--- src/rtl/apb_nslave_pkg.sv ---
// apb_nslave_pkg: shared FSM state, request record and default widths for the APB n-slave bridge
`ifndef AW
`define AW 32
`endif
`ifndef DW
`define DW 32
`endif

package apb_nslave_pkg;
  typedef enum logic [1:0] {IDLE, SETUP, ACCESS, RESP} apb_state_e;
  typedef struct packed {
    logic             pwrite;
    logic [`AW-1:0]   paddr;
    logic [`DW-1:0]   pwdata;
  } apb_req_t;
endpackage

--- src/rtl/apb_addr_decode.sv ---
// apb_addr_decode: maps the address MSBs to a slave index, hit flag and one-hot select
module apb_addr_decode #(
  parameter int NUM_SLAVES = 4,
  parameter int SELW = $clog2(NUM_SLAVES)
) (
  input  logic [SELW-1:0]       addr_hi_i,
  output logic [SELW-1:0]       idx_o,
  output logic                  hit_o,
  output logic [NUM_SLAVES-1:0] sel_o
);
  assign idx_o = addr_hi_i;
  assign hit_o = {1'b0, idx_o} < (SELW+1)'(NUM_SLAVES);
  assign sel_o = hit_o ? NUM_SLAVES'(1) << idx_o : '0;
endmodule

--- src/rtl/apb_nslave_master.sv ---
// apb_nslave_master: host-to-APB3 bridge with decoded psel, wait states and error reporting.
// Define APB_TIMEOUT_EN to bound the ACCESS phase to TIMEOUT_CYCLES wait cycles.
module apb_nslave_master
  import apb_nslave_pkg::*;
#(
  parameter int AW = `AW,
  parameter int DW = `DW,
  parameter int NUM_SLAVES = 4,
  parameter int SELW = $clog2(NUM_SLAVES),
  parameter int TIMEOUT_CYCLES = 16
) (
  input  logic                     pclk,
  input  logic                     preset,
  input  logic                     transfer,
  input  logic                     read_write,
  input  logic [AW-1:0]            apb_write_paddr,
  input  logic [DW-1:0]            apb_write_data,
  input  logic [AW-1:0]            apb_read_paddr,
  output logic                     req_ready,
  output logic [DW-1:0]            apb_read_data_out,
  output logic                     rsp_valid,
  output logic                     rsp_error,
  output logic [NUM_SLAVES-1:0]    psel,
  output logic                     penable,
  output logic                     pwrite,
  output logic [AW-1:0]            paddr,
  output logic [DW-1:0]            pwdata,
  input  logic [NUM_SLAVES*DW-1:0] prdata,
  input  logic [NUM_SLAVES-1:0]    pready,
  input  logic [NUM_SLAVES-1:0]    pslverr
);
  apb_state_e state_q, state_d;
  apb_req_t req_q, req_d;
  logic [NUM_SLAVES-1:0] sel_q, sel_d, dec_sel;
  logic [SELW-1:0] idx_q, idx_d, dec_idx;
  logic [DW-1:0] rdata_q, rdata_d;
  logic err_q, err_d, dec_hit, rdy, slverr, tmo;
  logic [AW-1:0] in_addr;

  assign in_addr = read_write ? apb_read_paddr : apb_write_paddr;
  assign rdy     = pready[idx_q];
  assign slverr  = pslverr[idx_q];

  apb_addr_decode #(.NUM_SLAVES(NUM_SLAVES), .SELW(SELW)) u_dec (
    .addr_hi_i(in_addr[AW-1 -: SELW]),
    .idx_o    (dec_idx),
    .hit_o    (dec_hit),
    .sel_o    (dec_sel)
  );

`ifdef APB_TIMEOUT_EN
  localparam int CW = $clog2(TIMEOUT_CYCLES+1);
  logic [CW-1:0] cnt_q;
  always_ff @(posedge pclk) begin
    if (preset || state_q != ACCESS) cnt_q <= '0;
    else if (!rdy) cnt_q <= cnt_q + 1'b1;
  end
  // this wait cycle is the one that brings the count to TIMEOUT_CYCLES
  assign tmo = cnt_q == CW'(TIMEOUT_CYCLES-1);
`else
  assign tmo = TIMEOUT_CYCLES < 0;
`endif

  always_ff @(posedge pclk) begin
    if (preset) begin
      state_q <= IDLE;
      req_q   <= '0;
      sel_q   <= '0;
      idx_q   <= '0;
      err_q   <= 1'b0;
      rdata_q <= '0;
    end else begin
      state_q <= state_d;
      req_q   <= req_d;
      sel_q   <= sel_d;
      idx_q   <= idx_d;
      err_q   <= err_d;
      rdata_q <= rdata_d;
    end
  end

  always_comb begin
    state_d = state_q;
    req_d   = req_q;
    sel_d   = sel_q;
    idx_d   = idx_q;
    err_d   = err_q;
    rdata_d = rdata_q;
    case (state_q)
      IDLE: if (transfer) begin
        req_d   = '{pwrite: !read_write, paddr: in_addr, pwdata: apb_write_data};
        sel_d   = dec_sel;
        idx_d   = dec_idx;
        err_d   = !dec_hit;
        state_d = dec_hit ? SETUP : RESP;
      end
      SETUP: state_d = ACCESS;
      ACCESS: if (rdy) begin
        err_d   = slverr;
        rdata_d = (!req_q.pwrite && !slverr) ? prdata[idx_q*DW +: DW] : rdata_q;
        state_d = RESP;
      end else if (tmo) begin
        err_d   = 1'b1;
        state_d = RESP;
      end
      default: state_d = IDLE;
    endcase
  end

  assign req_ready         = state_q == IDLE && !preset;
  assign psel              = (state_q == SETUP || state_q == ACCESS) ? sel_q : '0;
  assign penable           = state_q == ACCESS;
  assign pwrite            = req_q.pwrite;
  assign paddr             = req_q.paddr;
  assign pwdata            = req_q.pwdata;
  assign rsp_valid         = state_q == RESP;
  assign rsp_error         = rsp_valid && err_q;
  assign apb_read_data_out = rdata_q;
endmodule

--- config.mk ---
export PLATFORM = asap7
export DESIGN_NAME = apb_nslave_master
export DESIGN_NICKNAME = d
export VERILOG_FILES = /design/src/rtl/apb_nslave_pkg.sv /design/src/rtl/apb_addr_decode.sv /design/src/rtl/apb_nslave_master.sv
export SDC_FILE = /design/constraint.sdc
export NUM_CORES = 1
export LEC_CHECK = 0
export ABC_AREA = 1
export BUFFER_PORTS_ARGS = -buffer_cell BUFx2_ASAP7_75t_R
export CAP_MARGIN = 0
export CORE_ASPECT_RATIO = 1.25
export CORE_MARGIN = 0.75
export CORE_UTILIZATION = 45
export CORNER = WC
export CTS_CLUSTER_DIAMETER = 50
export DETAILED_ROUTE_END_ITERATION = 6
export GPL_TIMING_DRIVEN = 0
export HOLD_SLACK_MARGIN = 5.0
export PLACE_DENSITY = 0.81
export SYNTH_ARGS = -nofsm -noshare
export SYNTH_HDL_FRONTEND = slang
export SYNTH_HIERARCHICAL = 1
export SYNTH_MINIMUM_KEEP_SIZE = 0
export SYNTH_SLANG_ARGS = --single-unit
--- constraint.sdc ---
# times in ps, capacitances in fF
create_clock -name pclk -period 345 [get_ports pclk]
set_input_delay 51.75 -clock pclk [delete_from_list [all_inputs] [get_ports pclk]]
set_output_delay 51.75 -clock pclk [all_outputs]
set_load 5 [all_outputs]
==> results.md, run 1 <==
- Max clock buf depth: 2
- PwrDens: 6730 nW/um^2
- Fillers: 1076
- Xor-xnor portion of the synthesized cell area: 0.00155
- Worst path required time: 293 ps
- Global route total overflow: 0
- Post-synth cell types: 26
- Fin crit share: 1.17
- Max Slew Vio Count: 0
- Worst hold path type: in2reg
- Die W: 15.0 um
- Layout area overhead: 50.6%
- Adder-cell share of the synthesized area: 0
- Routability cong.: 0.572
- Synthesized cell area: 103 um^2
- Avg Inst Size Synth: 0.128 um^2
- Vias in the first global route: 8991
- Cts bufs inserted: 9
- Reg2Reg Setup Slack: -51 ps
- Layout Utilization: 0.688
- Top-Level Pins: 341
- Critical path peak fanout: 4
- Critical Path AT: 351 ps
- Max Freq: 2480 MHz
- Pre-antenna DRT Iters: 4
- Die area: 277 um^2
- DR vias: 9169
- WS Path Type: reg2out
- Worst skew pair latency: 100 ps
- TritonCTS clock tree: done
- Die Y: 18.4 um
- Initial core utilization: 0.457
- Post-synthesis simple-gate area fraction: 0.205
- DRC: 0
- Syn nets: 1042
- Via density: 6.40
- Compound-cell area share of the yosys netlist: 0.368
- Drt first-iter violations: 100
- Final setup vio count: 113
- Most frequent cells in the layout: 461 x BUFx2, 134 x OA21x2, 106 x DFFHQNx1, 105 x INVx1, 102 x OAI21x1
- Final ANT Viol Nets: 0
- Global-route wire length before repair: 4450 um
- Core Area: 226 um^2
- Status: finished, violations left
- Violated checks: setup timing
- Critical-path cell list: XNOR2x2 > NOR2x1 > BUFx3
- Internal power: 0.654 mW
- Crit path time final: 402 ps
- Largest net degree at the start of global routing: 20
- Worst slew margin: 0.631
- Sequential Power Share: 0.318
- Slew @ Worst Pin: 118 ps
- CP max stage delay: 109 ps
- Register area share after synthesis: 0.299
- Synthesis Warnings: 33
- GRT Total Usage: 0.125
- P_leak: 2160 nW
- Fraction of layout cells with a size suffix above 1: 0.615
- RSZ-0062 raised after global routing: yes
- Final worst setup slack: -57.5 ps
- Startpoint Class: register
- Slowest stage cell, crit path: DFFHQNx1
- Clock Power Share: 0.173
- #FFs+latches synth: 106
- Floorplan row count: 62
- Net switching fraction of the power: 0.374
- Root buffer cell: BUFx4
- WL/cell: 2.10 um
- Tot Pwr: 1.05 mW
- Worst hold slack: 13.8 ps
- Number of diodes: 0
- MaxCap Viol Count: 0
- Most common cell after layout, fill and taps aside: BUFx2
- Final Hold Violating Endpoints: 0
- Nets@finish: 1540
- Comb power frac: 0.509
- Port buffer count: 339
- Post-Syn Instances: 806
- Routed WL: 3010 um
- VDD IR max: 2.63 mV
- Psw: 0.391 mW
- Num Clock Sinks: 106
- Largest family of logic cells by synthesized area: compound AO/OA/AOI/OAI gates
- Hpwl dp: 2080 um
- Worst-path clk slew: 49 ps
- H-tree levels: 3
- Layout Skew: 7.49 ps
- CP endpoint kind: output pin
[final timing paths]
path                    startpoint  cells past startpoint                     to
max reg2reg             state_q[0]                      9  apb_read_data_out[22]
min reg2reg  apb_read_data_out[31]                      3  apb_read_data_out[31]
max                     state_q[0]                      3                psel[3]
min                         preset                      3   apb_read_data_out[0]
[area by class of cell]
type                       instances  area, um^2  area share
buffer                            71        11.3      0.0726
sequential                       106        30.9       0.199
tie                                1      0.0437    0.000281
clock buffer                      11        1.43     0.00919
tap                              124        3.62      0.0232
timing repair buffer             492        42.1       0.271
multi-input combinational        510        59.9       0.385
inverter                         113        5.35      0.0344
clock inverter                     5       0.962     0.00619
[cells in the mapped netlist]
library cell  count  area [um^2]
OA21x2          134         13.7
INVx1           108         4.72
DFFHQNx1        106         30.9
OAI21x1         102         11.9
NOR2x1           81         7.09
BUFx2            58         4.23
AOI21x1          37         4.32
AND2x2           33         2.89
AO21x1           33         2.89
OAI22x1          32         4.67
NAND3x2          30         8.75
NAND2x1          12         1.05
BUFx3            10        0.875
BUFx12f           5         1.31
OA211x2           5        0.583
BUFx24            3         1.31
INVx2             3        0.175
NAND2x2           3        0.437
NOR2x2            3        0.437
NAND3x1           2        0.321
AND2x4            1        0.146
INVx11            1        0.190
INVx6             1        0.117
OR2x2             1       0.0875
TIEHIx1           1       0.0437
XNOR2x2           1        0.160
[registers in the layout (all words and copies together), names as in the netlist]
| name | flops |
|---|---|
| pwrite | 1 |
| paddr | 32 |
| sel_q | 4 |
| pwdata | 32 |
| idx_q | 2 |
| state_q | 2 |
| err_q | 1 |
| apb_read_data_out | 32 |
[logic make-up (layout without fill, tap and decap cells)]
kind of cell / count (synthesis) / in the layout
other cells: 1 / 1
xor+xnor: 1 / 1
compound gates: 343 / 343
buf+inv: 189 / 692
flops: 106 / 106
simple gates: 166 / 166
[layer usage]
| layer | GRT usage | vias up | wire [um] |
|---|---|---|---|
| M1 | - | 3612 | - |
| M2 | 0.255 | 4728 | 979 |
| M3 | 0.264 | 652 | 1490 |
| M4 | 0.0470 | 177 | 383 |
| M5 | 0.0444 | 0 | 149 |
| M6 | 0 | 0 | 0 |
| M7 | 0 | - | 0 |
[power by group through the flow]
| stage | combinational, mW | clock (mW) | sequential, mW |
|---|---|---|---|
| after detailed placement | 0.427 | 0 | 0.346 |
| after global placement | 0.425 | 0 | 0.346 |
| after global routing | 0.552 | 0.191 | 0.334 |
| after CTS | 0.498 | 0.183 | 0.333 |
| final | 0.533 | 0.181 | 0.333 |
| after floorplan | 0.331 | 0 | 0.345 |
[worst max-delay path, delay by kind of cell, from the launching register on]
kind                      cells  cell delay [ps]
DFF                           1              109
buffers and inverters         1               40
xor gates and xnor gates      1               79
and+or+nand+nor               1               23
[stage by stage]
step	cell area (um^2)	setup WS, ps	std cells	TNS [ps]
2_1_floorplan	105	-30.3	806	-1398
3_3_place_gp	134	-59.7	1269	-3592
3_5_place_dp	134	-62.9	1269	-3999
4_1_cts	151	-56.4	1399	-3375
5_1_grt	156	-69.8	1433	-5017
6_report	156	-57.5	1433	-4037
[timing repair]
item / in CTS / in global routing
gates cloned: 17 / 4
endpoints found under the hold margin: 51 / 15
setup buffers: 22 / 15
setup endpoints to repair: 113 / 114
pin swaps: 38 / 45
hold buffers: 80 / 15
gates resized for setup: 118 / 52
No activity file was read; power rests on OpenSTA's default activity.
==> run 2, diff against run 1 <==
- CORE_ASPECT_RATIO: 1.25 -> 2
==> run 2 against run 1 <==
Effect of this change: the flow still finishes with violations (setup timing); critical path depth is 7 higher; first-iteration DRC count is 19% lower; sequential cell count stayed put; combinational power is 13% lower; final cell count is 4.3% lower; power is 3.8% lower; register-to-register slack better by 9.5 ps; routed wire length is 7.7% lower; core utilization is 5.6 points lower; global-route usage is 0.37 points lower; setup slack better by 16 ps; final area is 7.4% lower.
==> results.md, run 2 (same netlist as run 1, synthesis figures left out) <==
- Status: finished, violations left (unchanged)
- Violated checks: setup timing (unchanged)
- Root buffer cell: BUFx8 (was BUFx4)
- PwrDens: 6990 nW/um^2 (was 6730 nW/um^2)
- GRT M4 Usage: 0.0467 (was 0.0470)
- Most common cell after layout, fill and taps aside: BUFx2 (unchanged)
- Final worst setup slack: -41.7 ps (was -57.5 ps)
- GRT Total Usage: 0.122 (was 0.125)
- Fraction of layout cells with a size suffix above 1: 0.582 (was 0.615)
- Routed WL: 2780 um (was 3010 um)
- Num Clock Sinks: 106 (unchanged)
- Hold Crit Start: preset (unchanged)
- Pre-antenna DRT Iters: 4 (unchanged)
- Clock Power Share: 0.208 (was 0.173)
- Fin crit share: 1.12 (was 1.17)
- Largest net degree at the start of global routing: 20 (unchanged)
- TNS Setup: -2661 ps (was -4037 ps)
- WL/cell: 2.02 um (was 2.10 um)
- H-tree levels: 3 (unchanged)
- Tot Pwr: 1.01 mW (was 1.05 mW)
- Global-route wire length before repair: 4340 um (was 4450 um)
- Routed length on M2: 813 um (was 979 um)
- Via density: 6.18 (was 6.40)
- Floorplan row count: 79 (was 62)
- Core Area: 228 um^2 (was 226 um^2)
- Global route total overflow: 0 (unchanged)
- Die W: 12.2 um (was 15.0 um)
- Final Hold Violating Endpoints: 0 (unchanged)
- Layout Skew: 6.68 ps (was 7.49 ps)
- Worst-path clk slew: 32 ps (was 49 ps)
- Grt peak-use layer: M3 (unchanged)
- Finished Cell Area: 144 um^2 (was 156 um^2)
- Hpwl dp: 2280 um (was 2080 um)
- Top-Level Pins: 341 (unchanged)
- Final setup vio count: 106 (was 113)
- MaxCap Viol Count: 0 (unchanged)
- Total length of routed M3 wires: 1500 um (was 1490 um)
- RSZ-0062 raised after global routing: yes (unchanged)
- Max clock buf depth: 2 (unchanged)
- CP endpoint kind: register (was output pin)
- TritonCTS clock tree: done (unchanged)
- Port buffer count: 339 (unchanged)
- Nets@finish: 1444 (was 1540)
- Worst skew pair latency: 82 ps (was 100 ps)
- Routability cong.: 0.574 (was 0.572)
- VDD IR max: 3.83 mV (was 2.63 mV)
- DR WL M4: 282 um (was 383 um)
- Startpoint Class: register (unchanged)
- Psw: 0.376 mW (was 0.391 mW)
- Max Freq: 2590 MHz (was 2480 MHz)
- Net switching fraction of the power: 0.373 (was 0.374)
- Worst path required time: 402 ps (was 293 ps)
- Worst slew margin: 0.625 (was 0.631)
- Drt first-iter violations: 81 (was 100)
- DP Area: 135 um^2 (was 134 um^2)
- Die Y: 22.9 um (was 18.4 um)
- M3 Use GR: 0.283 (was 0.264)
- DR vias: 8472 (was 9169)
- Comb power frac: 0.460 (was 0.509)
- Vias in the first global route: 8820 (was 8991)
- WS Path Type: reg2reg (was reg2out)
- Layout Utilization: 0.632 (was 0.688)
- Initial core utilization: 0.453 (was 0.457)
- Worst hold path type: in2reg (unchanged)
- M2 capacity usage during global routing: 0.207 (was 0.255)
- Sequential Power Share: 0.332 (was 0.318)
- Critical Path AT: 444 ps (was 351 ps)
- Worst reg2reg startpoint: idx_q[0] (was state_q[0])
- Crit path time final: 387 ps (was 402 ps)
- P_leak: 1890 nW (was 2160 nW)
- Final ANT Viol Nets: 0 (unchanged)
- Layout area overhead: 39.5% (was 50.6%)
- Die area: 280 um^2 (was 277 um^2)
- Slew @ Worst Pin: 120 ps (was 118 ps)
- Cts bufs inserted: 9 (unchanged)
- Internal power: 0.630 mW (was 0.654 mW)
- Number of diodes: 0 (unchanged)
- DRC: 0 (unchanged)
- Critical path peak fanout: 10 (was 4)
- Max Slew Vio Count: 0 (unchanged)
- Critical Path Source: idx_q[0] (was state_q[0])
- Most frequent cells in the layout: 402 x BUFx2, 134 x OA21x2, 106 x INVx1, 106 x DFFHQNx1, 102 x OAI21x1 (was 461 x BUFx2, 134 x OA21x2, 106 x DFFHQNx1, 105 x INVx1, 102 x OAI21x1)
-- run 2: layout make-up --
type                       count  area (um^2)
fill                        1210         84.0
multi-input combinational    510         59.7
sequential                   106         30.9
timing repair buffer         391         30.2
buffer                        76         10.1
inverter                     113         5.32
tap                          158         4.61
clock buffer                  11         1.98
clock inverter                 5         1.17
tie                            1       0.0437
-- run 2: metal layers --
metal,share of wire,vias up
M7,0,-
M6,0,2
M5,0.063,2
M4,0.10,181
M3,0.54,510
M2,0.29,4359
M1,-,3418
-- run 2: worst paths after layout --
check | end | slack (ps) | cells past startpoint
worst min-delay path | apb_read_data_out[0] | 13 | 2
worst min register to register | apb_read_data_out[17] | 93 | 3
worst max register to register | apb_read_data_out[29] | -42 | 10
worst max-delay path | apb_read_data_out[29] | -42 | 10
-- run 2: timing repair --
action / in CTS / in global routing
endpoints found under the setup margin: 112 / 108
hold endpoints to repair: 32 / 0
hold buffers: 32 / 0
pin swaps: 5 / 4
gates cloned: 6 / 0
setup buffers: 10 / 4
resized for setup: 64 / 0
-- run 2: per-stage QoR --
| step | setup WS (ps) | hold slack (ps) | cells |
|---|---|---|---|
| 6_report | -41.7 | 13.1 | 1371 |
| 3_5_place_dp | -61.8 | 93.2 | 1303 |
| 4_1_cts | -40.2 | 9.31 | 1367 |
| 3_3_place_gp | -60.3 | 92.4 | 1303 |
| 2_1_floorplan | -30.3 | 68.9 | 806 |
| 5_1_grt | -54.4 | 9.85 | 1371 |
-- run 2: power groups by stage --
stage | logic, mW | clock network (mW) | registers, mW
after floorplan | 0.331 | 0 | 0.345
after global placement | 0.426 | 0 | 0.346
after detailed placement | 0.428 | 0 | 0.346
after CTS | 0.464 | 0.211 | 0.335
after global routing | 0.483 | 0.219 | 0.336
final | 0.464 | 0.209 | 0.335
-- run 2: worst max-delay path, stage by stage, from the launching register on --
cell	delay, ps
DFFHQNx1	83
BUFx12	51
INVx11	17
NOR2x2	15
NOR2x1	24
INVx1	18
AOI21x1	21
BUFx6f	43
BUFx24	50
NAND3x2	16
AOI21x1	19
==> run 3, diff against run 2 <==
- CORE_UTILIZATION: 45 -> 54
- PLACE_DENSITY: 0.81 -> 0.9
- clock period: 345 -> 460 ps (I/O delays scaled with it)
==> run 3 against run 2 <==
Effect of this change: the run now ends clean; combinational power is 32% lower; global-route usage rose by 1.2 points; power down 27%; sequential cell count stayed put; clock skew rose by 2.4 ps; via count rose by 1.1%; largest cell class unchanged.
==> results.md, run 3 (same netlist as run 1, synthesis figures left out) <==
- Global route total overflow: 0 (unchanged)
- Floorplan row count: 72 (was 79)
- Cts bufs inserted: 9 (unchanged)
- GRT Total Usage: 0.134 (was 0.122)
- Max clock buf depth: 2 (unchanged)
- Fin crit share: 0.936 (was 1.12)
- Global-route wire length before repair: 4080 um (was 4340 um)
- Top-Level Pins: 341 (unchanged)
- CP endpoint kind: register (unchanged)
- Clock Power Share: 0.232 (was 0.208)
- Via density: 6.39 (was 6.18)
- Startpoint Class: register (unchanged)
- Placed cells: 1289 (was 1303)
- H-tree levels: 3 (unchanged)
- Worst Hold End: pwdata[16] (was apb_read_data_out[0])
- Routed WL: 2590 um (was 2780 um)
- Final ANT Viol Nets: 0 (unchanged)
- Hpwl dp: 2070 um (was 2280 um)
- PwrDens: 5330 nW/um^2 (was 6990 nW/um^2)
- Final setup vio count: 0 (was 106)
- Worst path required time: 539 ps (was 402 ps)
- MaxCap Viol Count: 0 (unchanged)
- RR Endpoint: pwdata[25] (was apb_read_data_out[29])
- Die Y: 21.1 um (was 22.9 um)
- Die W: 11.3 um (was 12.2 um)
- Max Freq: 2320 MHz (was 2590 MHz)
- CTS resizes: 0 (was 64)
- DRC: 0 (unchanged)
- Reg2Reg Setup Slack: 29 ps (was -42 ps)
- Pre-antenna DRT Iters: 3 (was 4)
- Nets@finish: 1427 (was 1444)
- Port buffer count: 339 (unchanged)
- Status: finished, final reports clean (was finished, violations left)
- Max Slew Vio Count: 0 (unchanged)
- Slew @ Worst Pin: 157 ps (was 120 ps)
- Layout Skew: 9.12 ps (was 6.68 ps)
- TNS Setup: 0 ps (was -2661 ps)
- Psw: 0.271 mW (was 0.376 mW)
- Net switching fraction of the power: 0.368 (was 0.373)
- WL/cell: 1.94 um (was 2.02 um)
- Internal power: 0.463 mW (was 0.630 mW)
- Layout Cells excl Fill: 1340 (was 1371)
- Worst hold path type: in2reg (unchanged)
- Routability cong.: 0.587 (was 0.574)
- Most frequent cells in the layout: 432 x BUFx2, 134 x OA21x2, 108 x INVx1, 106 x DFFHQNx1, 102 x OAI21x1 (was 402 x BUFx2, 134 x OA21x2, 106 x INVx1, 106 x DFFHQNx1, 102 x OAI21x1)
- VDD IR max: 2.52 mV (was 3.83 mV)
- Die area: 237 um^2 (was 280 um^2)
- Root buffer cell: BUFx4 (was BUFx8)
- Most common cell after layout, fill and taps aside: BUFx2 (unchanged)
- Hold Crit Depth: 3 (was 2)
- WS Path Type: reg2reg (unchanged)
- Sequential Power Share: 0.340 (was 0.332)
- Worst-path clk slew: 53 ps (was 32 ps)
- Comb power frac: 0.428 (was 0.460)
- Worst slew margin: 0.511 (was 0.625)
- Largest net degree at the start of global routing: 20 (unchanged)
- Final Hold Violating Endpoints: 0 (unchanged)
- Critical Path AT: 510 ps (was 444 ps)
- DR vias: 8568 (was 8472)
- Core Area: 189 um^2 (was 228 um^2)
- RSZ-0062 raised after global routing: no (was yes)
- Num Clock Sinks: 106 (unchanged)
- Worst Reg2Reg Path Length in Cells: 6 (was 10)
- Worst skew pair latency: 101 ps (was 82 ps)
- Fraction of layout cells with a size suffix above 1: 0.570 (was 0.582)
- Crit path time final: 431 ps (was 387 ps)
- TritonCTS clock tree: done (unchanged)
- Vias in the first global route: 8582 (was 8820)
- P_leak: 1720 nW (was 1890 nW)
- Initial core utilization: 0.547 (was 0.453)
- Hold Crit Start: apb_write_data[16] (was preset)
- Worst reg2reg startpoint: state_q[0] (was idx_q[0])
- Layout area overhead: 33.8% (was 39.5%)
- Number of diodes: 0 (unchanged)
- Critical path peak fanout: 10 (unchanged)
- Drt first-iter violations: 121 (was 81)
[run 3: through the flow]
stage / cell area [um^2] / power, mW / setup slack [ps] / hold slack, ps / util
global route: 138 / 0.758 / 10.6 / 12.2 / 0.731
floorplan: 103 / 0.497 / 65.5 / 86.1 / -
global placement: 132 / 0.565 / 37.8 / 92.5 / 0.700
detailed placement: 132 / 0.569 / 31.1 / 93.2 / 0.700
CTS: 138 / 0.736 / 12.5 / 17.7 / 0.730
finish: 138 / 0.736 / 29.4 / 20.4 / 0.731
[run 3: what timing repair did]
action	in CTS	in global routing
hold endpoints to repair	34	0
hold buffers	33	0
endpoints found under the setup margin	0	1
setup buffers	0	2
[run 3: layer usage]
layer | wire, um | global-route usage | vias up
M1 | - | - | 3384
M2 | 859 | 0.283 | 4379
M3 | 1250 | 0.273 | 639
M4 | 350 | 0.0582 | 162
M5 | 126 | 0.0370 | 2
M6 | 0 | 0 | 2
M7 | 4 | 0.00192 | -
[run 3: how the worst max path moves through the flow]
stage | from | to | slack (ps)
after detailed placement | state_q[1] | pwdata[19] | 31
after global placement | state_q[1] | pwdata[24] | 38
after floorplan | state_q[0] | apb_read_data_out[10] | 66
after CTS | state_q[1] | psel[0] | 12
after global routing | state_q[0] | psel[1] | 11
final | state_q[0] | pwdata[25] | 29
[run 3: area by class of cell]
class                           instances  area (um^2)
Tie cell                                1       0.0437
Timing Repair Buffer                  374         27.3
Buffer                                 76         7.73
Tap cell                              144         4.20
Multi-Input combinational cell        510         59.4
Inverter                              113         5.21
Clock buffer                           13         2.43
Sequential cell                       106         30.9
Clock inverter                          3        0.991
Fill cell                             948         50.8
[run 3: critical path: stages, from the launching register on]
cell	delay [ps]
DFFHQNx1	115
NAND2x1	40
NOR2x1	49
BUFx2	69
BUFx2	61
OA21x2	43
OA21x2	31
[run 3: power by group through the flow]
| stage | logic (mW) | clock network [mW] | registers (mW) |
|---|---|---|---|
| after floorplan | 0.238 | 0 | 0.259 |
| after global placement | 0.306 | 0 | 0.259 |
| after detailed placement | 0.309 | 0 | 0.260 |
| after CTS | 0.314 | 0.172 | 0.250 |
| after global routing | 0.328 | 0.179 | 0.251 |
| final | 0.315 | 0.171 | 0.250 |
